==> config.mk <==
export PLATFORM = ihp-sg13g2
export DESIGN_NAME = anode_scan_controller_flat
export DESIGN_NICKNAME = d
export VERILOG_FILES = /design/src/rtl/anode_scan_controller_pkg.sv /design/src/rtl/anode_scan_controller_if.sv /design/src/rtl/anode_scan_controller_refresh_prescaler.sv /design/src/rtl/anode_scan_controller.sv /design/src/flat_wrapper.sv
export SDC_FILE = /design/constraint.sdc
export NUM_CORES = 1
export LEC_CHECK = 0
export ABC_AREA = 1
export ABC_CLOCK_PERIOD_IN_PS = 1290
export BUFFER_PORTS_ARGS = -buffer_cell sg13g2_buf_2
export CORE_MARGIN = 18
export CORE_UTILIZATION = 45
export CTS_CLUSTER_DIAMETER = 200
export CTS_CLUSTER_SIZE = 6
export DETAILED_ROUTE_END_ITERATION = 6
export GPL_ROUTABILITY_DRIVEN = 0
export PLACE_DENSITY = 0.78
export SYNTH_ARGS = -nofsm -noshare
export SYNTH_HDL_FRONTEND = slang
export SYNTH_SLANG_ARGS = --single-unit
==> constraint.sdc <==
create_clock -name clk -period 1.29 [get_ports clk]
set_clock_uncertainty 0.1 [all_clocks]
set_input_delay 0.0645 -clock clk [delete_from_list [all_inputs] [get_ports clk]]
set_output_delay 0.0645 -clock clk [all_outputs]
set_load 0.005 [all_outputs]
==> src/rtl/anode_scan_controller_pkg.sv <==
// rtl/anode_scan_controller_pkg.sv - shared constants and ring state type for the anode scan controller
//
// Purpose : anode strobe codes, blanking code, digit count and the ring state
//           enum used by anode_scan_controller.
// Ports   : none (package).
package scan_pkg;

  localparam int NUM_DIGITS = 4;

  // Active-low anode patterns as {AN3,AN2,AN1,AN0}.
  localparam logic [3:0] AN_DIG0 = 4'b1110;
  localparam logic [3:0] AN_DIG1 = 4'b1101;
  localparam logic [3:0] AN_DIG2 = 4'b1011;
  localparam logic [3:0] AN_DIG3 = 4'b0111;

  // Non-BCD code that the downstream decoder renders as all segments off.
  localparam logic [3:0] BLANK_CODE = 4'hF;

  // The ring state encoding is the anode pattern itself, so the state
  // register drives the anode pins directly with no decode.
  typedef enum logic [3:0] {
    S_DIG0 = AN_DIG0,
    S_DIG1 = AN_DIG1,
    S_DIG2 = AN_DIG2,
    S_DIG3 = AN_DIG3
  } ring_state_e;

endpackage

==> src/rtl/anode_scan_controller_if.sv <==
// rtl/anode_scan_controller_if.sv - display data and anode strobe bundle for the anode scan controller
//
// Purpose : groups the datapath-facing inputs and decoder/pin-facing outputs.
// Signals : BCD_in[15:0], load, blank_lz   (datapath -> controller)
//           AN3..AN0, BCD_out[15:0], frame_done (controller -> decoder/pins)
// Modports: master = datapath/top-level side, slave = anode_scan_controller.
interface anode_scan_controller_if;

  logic [15:0] BCD_in;
  logic        load;
  logic        blank_lz;
  logic        AN3;
  logic        AN2;
  logic        AN1;
  logic        AN0;
  logic [15:0] BCD_out;
  logic        frame_done;

  modport master (
    output BCD_in, load, blank_lz,
    input  AN3, AN2, AN1, AN0, BCD_out, frame_done
  );

  modport slave (
    input  BCD_in, load, blank_lz,
    output AN3, AN2, AN1, AN0, BCD_out, frame_done
  );

endinterface

==> src/rtl/anode_scan_controller_refresh_prescaler.sv <==
// rtl/anode_scan_controller_refresh_prescaler.sv - digit dwell prescaler producing a one-cycle tick
//
// Purpose : counts 0..REFRESH_DIV-1 and wraps; tick is high in the last count.
// Ports   : clk   - system clock
//           reset - synchronous active-high reset (count returns to 0)
//           tick  - high while the count equals REFRESH_DIV-1
module refresh_prescaler #(
  parameter int REFRESH_DIV = 50000
) (
  input  logic clk,
  input  logic reset,
  output logic tick
);

  localparam int              CW   = (REFRESH_DIV > 1) ? $clog2(REFRESH_DIV) : 1;
  localparam logic [CW-1:0]   LAST = CW'(REFRESH_DIV - 1);

  logic [CW-1:0] r_cnt;
  logic          w_last;

  assign w_last = (r_cnt == LAST);

  always_ff @(posedge clk) begin
    if (reset) begin
      r_cnt <= '0;
    end else if (w_last) begin
      r_cnt <= '0;
    end else begin
      r_cnt <= r_cnt + 1'b1;
    end
  end

  assign tick = w_last;

endmodule

==> src/rtl/anode_scan_controller.sv <==
// rtl/anode_scan_controller.sv - 4-digit seven-segment anode multiplexer with frame-synchronous BCD update
//
// Purpose : rotates a one-hot-low anode ring every REFRESH_DIV cycles, holds the
//           displayed BCD word in a double buffer committed at frame wrap, and
//           applies optional leading-zero blanking.
// Ports   : clk   - system clock
//           reset - synchronous active-high reset
//           bus   - anode_scan_controller_if.slave (BCD_in, load, blank_lz in;
//                   AN3..AN0, BCD_out, frame_done out)
module anode_scan_controller
  import scan_pkg::*;
#(
  parameter int REFRESH_DIV = 50000
) (
  input  logic                   clk,
  input  logic                   reset,
  anode_scan_controller_if.slave bus
);

  logic        w_tick;
  logic        w_boundary;
  ring_state_e r_ring;
  ring_state_e w_ring_next;

  logic [15:0] r_disp;
  logic [15:0] r_pend;
  logic        r_pend_v;
  logic        r_blank_q;
  logic        r_frame_done;

  refresh_prescaler #(
    .REFRESH_DIV (REFRESH_DIV)
  ) u_prescaler (
    .clk   (clk),
    .reset (reset),
    .tick  (w_tick)
  );

  // Ring state register.
  always_ff @(posedge clk) begin
    if (reset) begin
      r_ring <= S_DIG0;
    end else begin
      r_ring <= w_ring_next;
    end
  end

  // Ring next state; the wrap out of the last digit is the frame boundary.
  always_comb begin
    w_ring_next = r_ring;
    w_boundary  = 1'b0;
    if (w_tick) begin
      case (r_ring)
        S_DIG0:  w_ring_next = S_DIG1;
        S_DIG1:  w_ring_next = S_DIG2;
        S_DIG2:  w_ring_next = S_DIG3;
        S_DIG3: begin
          w_ring_next = S_DIG0;
          w_boundary  = 1'b1;
        end
        default: w_ring_next = S_DIG0;
      endcase
    end
  end

  // Double buffer. A load coinciding with the boundary goes straight to the
  // display so the freshest value wins over an older pending one.
  always_ff @(posedge clk) begin
    if (reset) begin
      r_disp       <= 16'h0000;
      r_pend       <= 16'h0000;
      r_pend_v     <= 1'b0;
      r_blank_q    <= 1'b0;
      r_frame_done <= 1'b0;
    end else begin
      r_frame_done <= w_boundary;
      if (bus.load) begin
        r_pend <= bus.BCD_in;
      end
      if (w_boundary) begin
        if (bus.load) begin
          r_disp <= bus.BCD_in;
        end else if (r_pend_v) begin
          r_disp <= r_pend;
        end
        r_pend_v  <= 1'b0;
        r_blank_q <= bus.blank_lz;
      end else if (bus.load) begin
        r_pend_v <= 1'b1;
      end
    end
  end

  // Replace leading zero digits (never digit 0) with the blank code.
  function automatic logic [15:0] apply_blanking(input logic [15:0] word, input logic en);
    logic [15:0] res;
    logic        lead;
    res  = word;
    lead = en;
    for (int k = NUM_DIGITS - 1; k >= 1; k--) begin
      lead = lead && (word[4*k +: 4] == 4'h0);
      if (lead) begin
        res[4*k +: 4] = BLANK_CODE;
      end
    end
    return res;
  endfunction

  assign {bus.AN3, bus.AN2, bus.AN1, bus.AN0} = r_ring;
  assign bus.BCD_out    = apply_blanking(r_disp, r_blank_q);
  assign bus.frame_done = r_frame_done;

endmodule

==> src/flat_wrapper.sv <==
// flat-port wrapper written by rule: the top's interface ports become plain ports
module anode_scan_controller_flat import scan_pkg::*;
#(
  parameter int REFRESH_DIV = 50000
)
  (clk, reset, bus_BCD_in, bus_load, bus_blank_lz, bus_AN3, bus_AN2, bus_AN1, bus_AN0, bus_BCD_out, bus_frame_done);
  anode_scan_controller_if bus_i ();
  input  logic clk;
  input  logic reset;
  input wire logic [$bits(bus_i.BCD_in)-1:0] bus_BCD_in;
  input wire logic [$bits(bus_i.load)-1:0] bus_load;
  input wire logic [$bits(bus_i.blank_lz)-1:0] bus_blank_lz;
  output wire logic [$bits(bus_i.AN3)-1:0] bus_AN3;
  output wire logic [$bits(bus_i.AN2)-1:0] bus_AN2;
  output wire logic [$bits(bus_i.AN1)-1:0] bus_AN1;
  output wire logic [$bits(bus_i.AN0)-1:0] bus_AN0;
  output wire logic [$bits(bus_i.BCD_out)-1:0] bus_BCD_out;
  output wire logic [$bits(bus_i.frame_done)-1:0] bus_frame_done;
  assign bus_i.BCD_in = bus_BCD_in;
  assign bus_i.load = bus_load;
  assign bus_i.blank_lz = bus_blank_lz;
  assign bus_AN3 = bus_i.AN3;
  assign bus_AN2 = bus_i.AN2;
  assign bus_AN1 = bus_i.AN1;
  assign bus_AN0 = bus_i.AN0;
  assign bus_BCD_out = bus_i.BCD_out;
  assign bus_frame_done = bus_i.frame_done;
  anode_scan_controller #(.REFRESH_DIV(REFRESH_DIV)) u_core (.clk(clk), .reset(reset), .bus(bus_i));
endmodule
==> run metrics, run 1 <==
Max Clk Rate=around 740 MHz; Metal3 routed wirelength=3150 µm; max-slew violations=0; drt pass-1 iters=5; violated checks=setup timing; Sw Ratio=roughly 15%; Hold Path Depth=4; Final period util=105%; height of the die=between 100 and 150 µm; final setup fails=18; r2r setup slk=-0.07 ns; final setup margin=-0.0664 ns; Global Route Metal4 Usage=0%; Max FO, Critical Path=8; clock tree from TritonCTS=built; Fill cells=roughly 570; drt via density=between 4 and 5; num ports=between 40 and 50; CTS Sinks=55; Skew-Pair Late Insertion Delay=around 0.23 ns; arrival time worst endpoint=approximately 1.4 ns; Unique masters post-synth=24; area of the multi-input gates=roughly 0.0017 mm²; share of layout cells above drive strength 1=approximately a fifth; Final #Nets=slightly below 500; area share of xor/xnor cells in the synthesized design=0%; largest net degree at the start of global routing=9; Tmin final=between 1 and 1.5 ns; antenna violations before repair=0; Tightest Pin Transition=between 0.2 and 0.25 ns; outcome=finished, violations left; Core Rows=27; # port buffers=40; total gr overflow=0; worst setup path category=flip-flop to flip-flop; GR Util All Layers=6.00%; initial core utilization=a little under half; area grow syn2layout=33.4%; DRT Wirelength=between 8000 and 9000 µm; P_int=2.72 mW; required time of the critical path=1.30 ns; Tap Cells=0; die footprint=about 0.019 mm²; hold crit path type=input pin to flip-flop; hold_ws=between 0.003 and 0.004 ns; post-DP HPWL=6380 µm; mux cell area share after synthesis=0%; H-tree levels=3; PD cells=between 400 and 500 mW/mm²; LEAKAGE=approximately 290 nW; max-fanout violation count=0; die width=approximately 140 µm; vias in the first global route=approximately 2,300; WHS Endpoint=u_core.r_pend[4]$_SDFFE_PP0P_; synthesized cell area=between 0.004 and 0.005 mm²; Routed Antenna Nets=0; TritonCTS Buffers=9; sequential share of power=about three quarters; complex-gate fraction of the synthesized area=between 10% and 20%; gr busiest metal=Metal2; CP Capture Type=flip-flop; Clk network pwr share=roughly a fifth; Mapped Cells=320; Wirelength per Cell=between 15 and 20 µm; WL Metal2=roughly 5000 µm; Max VDD drop=~4.3 mV; Core ar.=about 0.011 mm²; reg2reg start=u_core.u_prescaler.r_cnt[10]$_SDFF_PP0_; dpl cell area=between 0.005 and 0.006 mm²; critical path startpoint category=flip-flop; Yosys warnings=1; Worst Path Buf+Inv=2; Crit path max-delay family=simple AND/OR/NAND/NOR gates; register area=around 0.0027 mm²; setup TNS=-0.747 ns; DRT iter0 DRCs=120; Slew headroom=between 90 and 100%; simple-gate share of the synthesized area=between 20% and 30%; Clock Tree Root=buf_4; reg2reg end=u_core.r_disp[0]$_SDFFE_PP0P_; count of state elements after synthesis=55; unrepaired setup endpoints after global routing=true; Cell Chain, Critical Path=nor2_2 -> nand3_1 -> nor4_2 -> nand3b_1 -> nor2_2 -> nand2b_1 -> buf_4 -> buf_4 -> o21ai_1 -> a21oi_1; largest family of logic cells by synthesized area=simple AND/OR/NAND/NOR gates; clock-pin slew on the worst setup and hold paths=around 0.05 ns; Combinational Power Share=6.0%; CP peak stage delay=between 0.15 and 0.2 ns; vias=between 2,000 and 2,500; MaxCap Viol Count=0; wire length on Metal4=about 180 µm; global-route wire length before repair=13,500 µm; Final Hold Viols=0; Post-Syn Area per Cell=between 15 and 20 µm²; GR Layer Usage Metal2=between 15 and 20%; worst min-delay path startpoint=bus_BCD_in[4]; Max Root-Sink Buffers=2; sw power=0.467 mW; fin area=0.00645 mm²; reg2reg path depth=10; register area share after synthesis=between 50% and 60%; ant diodes=0; CP max-delay cell=dfrbpq_2; DR DRC count=0; Metal3 usage=roughly 8.3%
## power by group through the flow
stage | clock [mW] | combinational, mW | sequential, mW
2_1_floorplan | 0 | 0.0987 | 2.37
3_3_place_gp | 0 | 0.149 | 2.37
3_5_place_dp | 0 | 0.155 | 2.37
4_1_cts | 0.686 | 0.182 | 2.33
5_1_grt | 0.743 | 0.216 | 2.33
6_report | 0.663 | 0.192 | 2.34
## placed cells by master, fill, tap and decap left out, types with 18 or more instances in the layout
| cell | count |
|---|---|
| a21o_1 | 18 |
| dfrbpq_1 | 52 |
| nor2_1 | 47 |
| tiehi | 55 |
| inv_1 | 62 |
| buf_2 | 47 |
| o21ai_1 | 19 |
| nand2_1 | 18 |
| a21oi_1 | 21 |
| buf_1 | 46 |
## per-layer routing
layer | vias up | share of wire [%]
Metal4 | 0 | 2.1
Metal5 | - | 0
Metal1 | 1302 | -
Metal3 | 31 | 38
Metal2 | 964 | 60
## cell usage after synthesis (all sizes together)
library cell,n,area (µm²)
nand2b,4,41.7
nand4,4,43.5
and2,1,9.07
nand3b,2,25.4
nor3,17,176
nor4,7,76.2
nand3,4,36.3
a21oi,21,191
nor2,54,392
nand2,24,181
o21ai,19,172
inv,68,370
a221oi,1,14.5
dfrbpq,55,2690
tiehi,1,7.26
buf,18,151
nor2b,2,21.8
a21o,18,229
## logic make-up after synthesis
| group | count (synthesis) |
|---|---|
| other cells | 1 |
| simple gates | 119 |
| buf+inv | 86 |
| flops | 55 |
| compound gates | 59 |
## worst max-delay path by stage
stage / start / endpoint / slack [ns] / depth (start not counted)
floorplan: u_core.u_prescaler.r_cnt[0]$_SDFF_PP0_ / u_core.u_prescaler.r_cnt[15]$_SDFF_PP0_ / -0.06 / 9
global placement: u_core.u_prescaler.r_cnt[10]$_SDFF_PP0_ / u_core.r_disp[6]$_SDFFE_PP0P_ / 0.02 / 10
detailed placement: u_core.u_prescaler.r_cnt[10]$_SDFF_PP0_ / u_core.r_blank_q$_SDFFE_PP0P_ / -0.03 / 8
CTS: u_core.u_prescaler.r_cnt[10]$_SDFF_PP0_ / u_core.r_disp[9]$_SDFFE_PP0P_ / -0.04 / 10
global route: u_core.u_prescaler.r_cnt[10]$_SDFF_PP0_ / u_core.r_disp[6]$_SDFFE_PP0P_ / -0.18 / 10
finish: u_core.u_prescaler.r_cnt[10]$_SDFF_PP0_ / u_core.r_disp[0]$_SDFFE_PP0P_ / -0.07 / 10
## worst min-delay path: stages
cell	delay (ns)
buf_2	0.06
inv_1	0.03
a21o_1	0.12
nor2_1	0.03
## area by class of cell
class / count / share of cell area, %
Tie cell: 55 / 6.19
Timing Repair Buffer: 109 / 16.8
Clock buffer: 14 / 2.59
Clock inverter: 1 / 0.0844
Inverter: 68 / 5.99
Sequential cell: 55 / 41.9
Multi-Input combinational cell: 178 / 26.5
## sequential cells by signal, indices dropped and copies added (netlist names)
signal / count
u_core.r_disp: 16
u_core.r_pend: 16
u_core.u_prescaler.r_cnt: 16
u_core.r_ring: 4
u_core.bus.frame_done: 1
u_core.r_blank_q: 1
u_core.r_pend_v: 1
## per-stage QoR
stage	power, mW	std cells	utilization (%)	setup slack, ns
global placement	2.52	441	55.4	0.0182
detailed placement	2.52	441	55.4	-0.0271
finish	3.19	480	61.2	-0.0664
CTS	3.20	472	59.8	-0.0377
floorplan	2.46	374	-	-0.0601
global route	3.29	480	61.2	-0.179
## repair_timing
| item | CTS | global route |
|---|---|---|
| setup buffers | 2 | 8 |
| setup endpoints to repair | 25 | 40 |
| pin swaps | 2 | 9 |
| endpoints found under the hold margin | 14 | 0 |
| hold buffers | 14 | 0 |
| gates resized for setup | 8 | 22 |
Note: power is estimated with default switching activity, not from simulation.
==> run 2: changes to the inputs <==
--- a/config.mk
+++ b/config.mk
@@ -8,6 +8,7 @@
 export ABC_AREA = 1
 export ABC_CLOCK_PERIOD_IN_PS = 1290
 export BUFFER_PORTS_ARGS = -buffer_cell sg13g2_buf_2
+export CORE_ASPECT_RATIO = 0.75
 export CORE_MARGIN = 18
 export CORE_UTILIZATION = 45
 export CTS_CLUSTER_DIAMETER = 200
@@ -18,3 +19,4 @@
 export SYNTH_ARGS = -nofsm -noshare
 export SYNTH_HDL_FRONTEND = slang
 export SYNTH_SLANG_ARGS = --single-unit
+export TNS_END_PERCENT = 50
==> run 2 against run 1 <==
The flow still finishes with violations (setup timing). Via count rose by 2.9%. Clock-buffer cell count rose by 1. First-iteration DRC count rose by 18%. Final cell count rose by 0.63%. Fmax fell by 2.2%. Flip-flop and latch count did not move. Critical path type unchanged. Largest cell class unchanged.
==> run metrics, run 2 (synthesis gave the netlist of run 1 again) <==
outcome=finished, violations left; violated checks=setup timing; MaxCap Viol Count=0; DR DRC count=0; Final #Nets=between 400 and 500; Core Rows=23; Routed Antenna Nets=0; Sw Ratio=about 15%; Max VDD drop=around 5.5 mV; clock tree from TritonCTS=built; P_int=2.73 mW; Final period util=108%; dpl ws=-0.0961 ns; antenna violations before repair=0; GR Util All Layers=approximately 6.4%; DRT iter0 DRCs=between 100 and 150; Largest regs=u_core.r_disp: 16 flops, u_core.r_pend: 16 flops, u_core.u_prescaler.r_cnt: 16 flops; Max FO, Critical Path=8; Clock Tree Root=buf_4; critical path startpoint category=flip-flop; Final Hold Viols=0; Post-Route Utilization=just over 60%; Tmin final=1.39 ns; PD cells=around 500 mW/mm²; drt via density=between 4 and 5; ant diodes=0; Skew-Pair Late Insertion Delay=between 0.2 and 0.25 ns; share of layout cells above drive strength 1=between 10% and 20%; die width=approximately 160 µm; vias=roughly 2,400; Core ar.=slightly above 0.01 mm²; drt pass-1 iters=4; hold crit path type=flip-flop to flip-flop; area grow syn2layout=33.4%; arrival time worst endpoint=roughly 1.4 ns; vias in the first global route=approximately 2,500; required time of the critical path=around 1.3 ns; H-tree levels=3; LEAKAGE=about 270 nW; max-slew violations=0; global-route wire length before repair=~14,000 µm; Tap Cells=0; Combinational Power Share=5.9%; most common cell after layout, fill and taps aside=inv_1; Max Root-Sink Buffers=2; CP Capture Type=flip-flop; Clk network pwr share=about a fifth; worst setup path category=flip-flop to flip-flop; TritonCTS Buffers=9; Max Clk Rate=a little over 700 MHz; largest net degree at the start of global routing=9; dpl cell area=around 0.006 mm²; sequential share of power=~73%; fin area=about 0.0064 mm²; max-fanout violation count=0; DRT Wirelength=about 8700 µm; most frequent cells in the layout=inv_1, tiehi, nor2_1, dfrbpq_1, buf_1; Tightest Pin Transition=0.238 ns; overall power=3.20 mW; clock-pin slew on the worst setup and hold paths=0.05 ns; initial core utilization=between 40% and 50%; Slew headroom=about nine tenths; height of the die=~130 µm; die footprint=a little under 0.02 mm²; num ports=a little over 40; unrepaired setup endpoints after global routing=true; sw power=~0.47 mW; post-DP HPWL=6720 µm; Wirelength per Cell=18.0 µm; final setup margin=-0.0975 ns; total gr overflow=0; CTS Sinks=55; r2r setup slk=-0.1 ns; final setup fails=18; # port buffers=40
## run 2: cell types whose count changed in the layout (fill, tap and decap cells not counted), moves of 3 or more
| cell | previous run | this run |
|---|---|---|
| dlygate4sd3_1 | 14 | 19 |
| inv_1 | 62 | 65 |
| nor2_1 | 47 | 50 |
| nor2_2 | 7 | 4 |
## run 2: cell type report
cell class	count	area [µm²]
clock buffers	15	174
repair buffers	111	1120
flip-flops and latches	55	2700
fillers	563	3900
multi-input cells	178	1660
tie cells	55	399
inverters	68	377
clock inverters	1	5.44
## run 2: through the flow
| step | hold WS [ns] | setup TNS [ns] | instances |
|---|---|---|---|
| finish | 0.199 | -1.30 | 483 |
| floorplan | 0.120 | -0.122 | 374 |
| global placement | 0.146 | -0.178 | 443 |
| global route | 0.221 | -3.62 | 483 |
| detailed placement | 0.138 | -1.18 | 443 |
| CTS | 0.00487 | -0.867 | 479 |
## run 2: repair_timing
action                                  CTS  global route
setup buffers                             2             3
hold endpoints to repair                 21             1
hold buffers                             18             1
endpoints found under the setup margin   30            47
gates cloned                              0             0
gates resized for setup                   3            16
pin swaps                                 2             3
## run 2: power groups by stage
| stage | clock, mW | combinational (mW) | sequential [mW] |
|---|---|---|---|
| floorplan | 0 | 0.0987 | 2.37 |
| global placement | 0 | 0.147 | 2.37 |
| detailed placement | 0 | 0.151 | 2.37 |
| CTS | 0.706 | 0.185 | 2.33 |
| global route | 0.774 | 0.216 | 2.33 |
| finish | 0.678 | 0.191 | 2.34 |
## run 2: per-layer routing
metal	up-vias	GRT usage, %	wire (µm)
Metal1	1310	-	-
Metal2	1002	16.6	4750
Metal5	-	0	0
Metal3	51	9.68	3660
Metal4	0	0.0470	280
## run 2: final timing paths
path	from	end	cells after the start
worst max-delay path	u_core.u_prescaler.r_cnt[10]$_SDFF_PP0_	u_core.r_disp[6]$_SDFFE_PP0P_	10
worst min-delay path	u_core.r_disp[2]$_SDFFE_PP0P_	u_core.r_disp[2]$_SDFFE_PP0P_	2
worst max register to register	u_core.u_prescaler.r_cnt[10]$_SDFF_PP0_	u_core.r_disp[6]$_SDFFE_PP0P_	10
worst min register to register	u_core.r_disp[2]$_SDFFE_PP0P_	u_core.r_disp[2]$_SDFFE_PP0P_	2
## run 2: worst max-delay path, stage by stage (launching register included)
cell and delay, ns:
dfrbpq_2 0.19, nor2_2 0.05, nand3_1 0.13, nor4_2 0.12, nand3b_1 0.17, nor2_2 0.09, nand2b_1 0.07, buf_4 0.10
buf_2 0.09, o21ai_1 0.10, a21oi_1 0.05
==> run 3: changes to the inputs <==
--- a/config.mk
+++ b/config.mk
@@ -18,5 +18,6 @@
 export PLACE_DENSITY = 0.78
 export SYNTH_ARGS = -nofsm -noshare
 export SYNTH_HDL_FRONTEND = slang
+export SYNTH_HIERARCHICAL = 1
 export SYNTH_SLANG_ARGS = --single-unit
 export TNS_END_PERCENT = 50
==> constraint.sdc (replaced) <==
create_clock -name clk -period 1.29 [get_ports clk]
set_clock_uncertainty 0.1 [all_clocks]
set_input_delay 0.0645 -clock clk [delete_from_list [all_inputs] [get_ports clk]]
set_output_delay 0.0645 -clock clk [all_outputs]
set_load 0.02 [all_outputs]
==> run 3 against run 2 <==
The flow still finishes with violations (setup timing). Non-clock buffer count up 9. Setup slack worse by 0.082 ns. Sequential power about the same. Clock power about the same. Fmax down 5.6%. Wire length up 6.4%. Power about the same. First-iteration DRC count down 4.2%. Critical endpoint is now u_core/r_disp[12]$_SDFFE_PP0P_. Largest cell class unchanged. Highest routed layer unchanged. Global-route usage up 0.068 points.
==> run metrics, run 3 <==
antenna violations before repair=0; Worst Path Buf+Inv=2; H-tree levels=3; largest net degree at the start of global routing=9; final setup margin=-0.179 ns; Max FO, Critical Path=5; global-route wire length before repair=~15,000 µm; CP Capture Type=flip-flop; critical path startpoint category=flip-flop; total gr overflow=0; CTS Sinks=55; fin area=roughly 0.0067 mm²; GR Util All Layers=between 6 and 7%; most common cell in the synthesized netlist=nand2_1; Post-synth top cells=nand2_1, dfrbpq_1, inv_1, nor2_1, nand3_1; synthesized cell area=approximately 0.0049 mm²; largest cells by area after synthesis=dfrbpq_1, nand2_1, nor2_1, inv_1, nand3_1; Global Route Metal4 Usage=0%; hold_ws=about 0.022 ns; Combinational Power Share=5.8%; Wirelength per Cell=18.2 µm; GR Layer Usage Metal2=between 10% and 20%; drt pass-1 iters=4; DRT iter0 DRCs=between 100 and 150; clock tree from TritonCTS=built; # port buffers=40; Post-synth top flop=dfrbpq_1; vias=2,420; TritonCTS Buffers=9; Core Rows=23; drt via density=4.77; vias in the first global route=roughly 2,500; Final Hold Viols=0; DRT Wirelength=9250 µm; ant diodes=0; Core ar.=about 0.010 mm²; Final period util=114%; Metal3 usage=around a tenth; Unique masters post-synth=22; worst setup path category=flip-flop to flip-flop; register area share after synthesis=54.5%; unrepaired setup endpoints after global routing=true; Yosys warnings=5; share of layout cells above drive strength 1=a little under a quarter; height of the die=roughly 130 µm; arrival time worst endpoint=1.49 ns; initial core utilization=between 40 and 50%; dpl cell area=slightly below 0.006 mm²; max-slew violations=0; area grow syn2layout=35.0%; Skew-Pair Late Insertion Delay=0.24 ns; Max Clk Rate=~680 MHz; violated checks=setup timing; MaxCap Viol Count=0; num ports=slightly above 40; count of state elements after synthesis=55; hold crit path type=input pin to flip-flop; Sw Ratio=between 10% and 20%; DR DRC count=0; Tap Cells=0; PD cells=~480 mW/mm²; Tmin final=1.47 ns; Crit path top cell by count=nand2_2; Routed Antenna Nets=0; Crit path max-delay family=simple AND/OR/NAND/NOR gates; CP max-delay cell=dfrbpq_2; max-fanout violation count=0; die footprint=approximately 0.020 mm²; LEAKAGE=around 280 nW; outcome=finished, violations left; most frequent cells in the layout=tiehi, nand2_1, buf_1, dfrbpq_1, buf_2; most common cell after layout, fill and taps aside=tiehi; Max Root-Sink Buffers=2; die width=between 150 and 200 µm; Largest regs=u_core/r_disp: 16 flops, u_core/r_pend: 16 flops, u_core/u_prescaler/r_cnt: 16 flops; Tightest Pin Transition=between 0.15 and 0.2 ns; CP peak stage delay=around 0.20 ns; Final #Nets=522; Post-Route Utilization=a little under two thirds; Mapped Cells=~330; Slew headroom=approximately 93%; top cell type's share of synthesized area=54.5%; Cell Chain, Critical Path=nand2_2 -> nor3_2 -> inv_1 -> nor4_2 -> nand3_1 -> nor2_2 -> nand2_2 -> buf_4 -> nand2_2 -> nor2b_2; sequential share of power=about 73%; Clock Tree Root=buf_4; Synth area leader=dfrbpq_1; final setup fails=34; sw power=0.478 mW; required time of the critical path=1.31 ns; Max VDD drop=18.5 mV; Post-Syn Area per Cell=14.8 µm²; Clk network pwr share=21.2%; clock-pin slew on the worst setup and hold paths=~0.05 ns; gr busiest metal=Metal2; P_int=2.72 mW; post-DP HPWL=roughly 7000 µm
[run 3: tightest hold or removal path, delay by kind of cell]
kind | cells | cell delay, ns
buf+inv | 1 | 0.08
simple gates | 2 | 0.17
[run 3: what timing repair did]
action	CTS	global route
hold buffers	20	0
setup buffers	6	9
resized for setup	12	19
pin swaps	7	9
endpoints found under the setup margin	35	47
endpoints found under the hold margin	18	0
[run 3: final cells by class]
class | instances | area (µm²)
clock inverter | 1 | 5.44
tie | 55 | 399
clock buffer | 15 | 174
inverter | 50 | 288
fill | 544 | 3800
timing repair buffer | 120 | 1190
multi-input combinational | 211 | 1920
sequential | 55 | 2700
[run 3: metrics by stage]
| step | setup WS [ns] | setup TNS, ns | power, mW | std cells |
|---|---|---|---|---|
| 2_1_floorplan | -0.125 | -1.62 | 2.46 | 386 |
| 3_3_place_gp | -0.0827 | -1.18 | 2.50 | 458 |
| 3_5_place_dp | -0.180 | -3.21 | 2.51 | 458 |
| 4_1_cts | -0.135 | -2.24 | 3.22 | 498 |
| 5_1_grt | -0.285 | -6.98 | 3.32 | 507 |
| 6_report | -0.179 | -3.93 | 3.20 | 507 |
[run 3: cell families (layout without fill, tap and decap cells)]
family	after synthesis	in the layout	share of synthesized area [%]
compound gates	22	22	4.04
other cells	2	55	0.294
buf+inv	65	186	7.97
flops	55	55	54.5
simple gates	189	189	33.2
[run 3: power groups by stage]
stage                     Clock, mW  Combinational, mW  Sequential, mW
after CTS                     0.706              0.180            2.33
final                         0.679              0.187            2.34
after floorplan                   0             0.0896            2.37
after global routing          0.777              0.208            2.33
after global placement            0              0.136            2.37
after detailed placement          0              0.141            2.37
[run 3: worst paths after layout]
| check | from | to | slack [ns] | depth (start not counted) |
|---|---|---|---|---|
| max | u_core/u_prescaler/r_cnt[9]$_SDFF_PP0_ | u_core/r_disp[12]$_SDFFE_PP0P_ | -0.18 | 10 |
| min | bus_load | u_core/r_pend_v$_SDFFE_PP0P_ | 0.02 | 3 |
| max reg2reg | u_core/u_prescaler/r_cnt[9]$_SDFF_PP0_ | u_core/r_disp[12]$_SDFFE_PP0P_ | -0.18 | 10 |
| min reg2reg | u_core/r_blank_q$_SDFFE_PP0P_ | u_core/r_blank_q$_SDFFE_PP0P_ | 0.21 | 2 |
[run 3: layer usage]
metal	routed length [µm]	vias to the layer above
Metal4	213	0
Metal2	5220	1019
Metal3	3810	45
Metal1	-	1356
Metal5	0	-
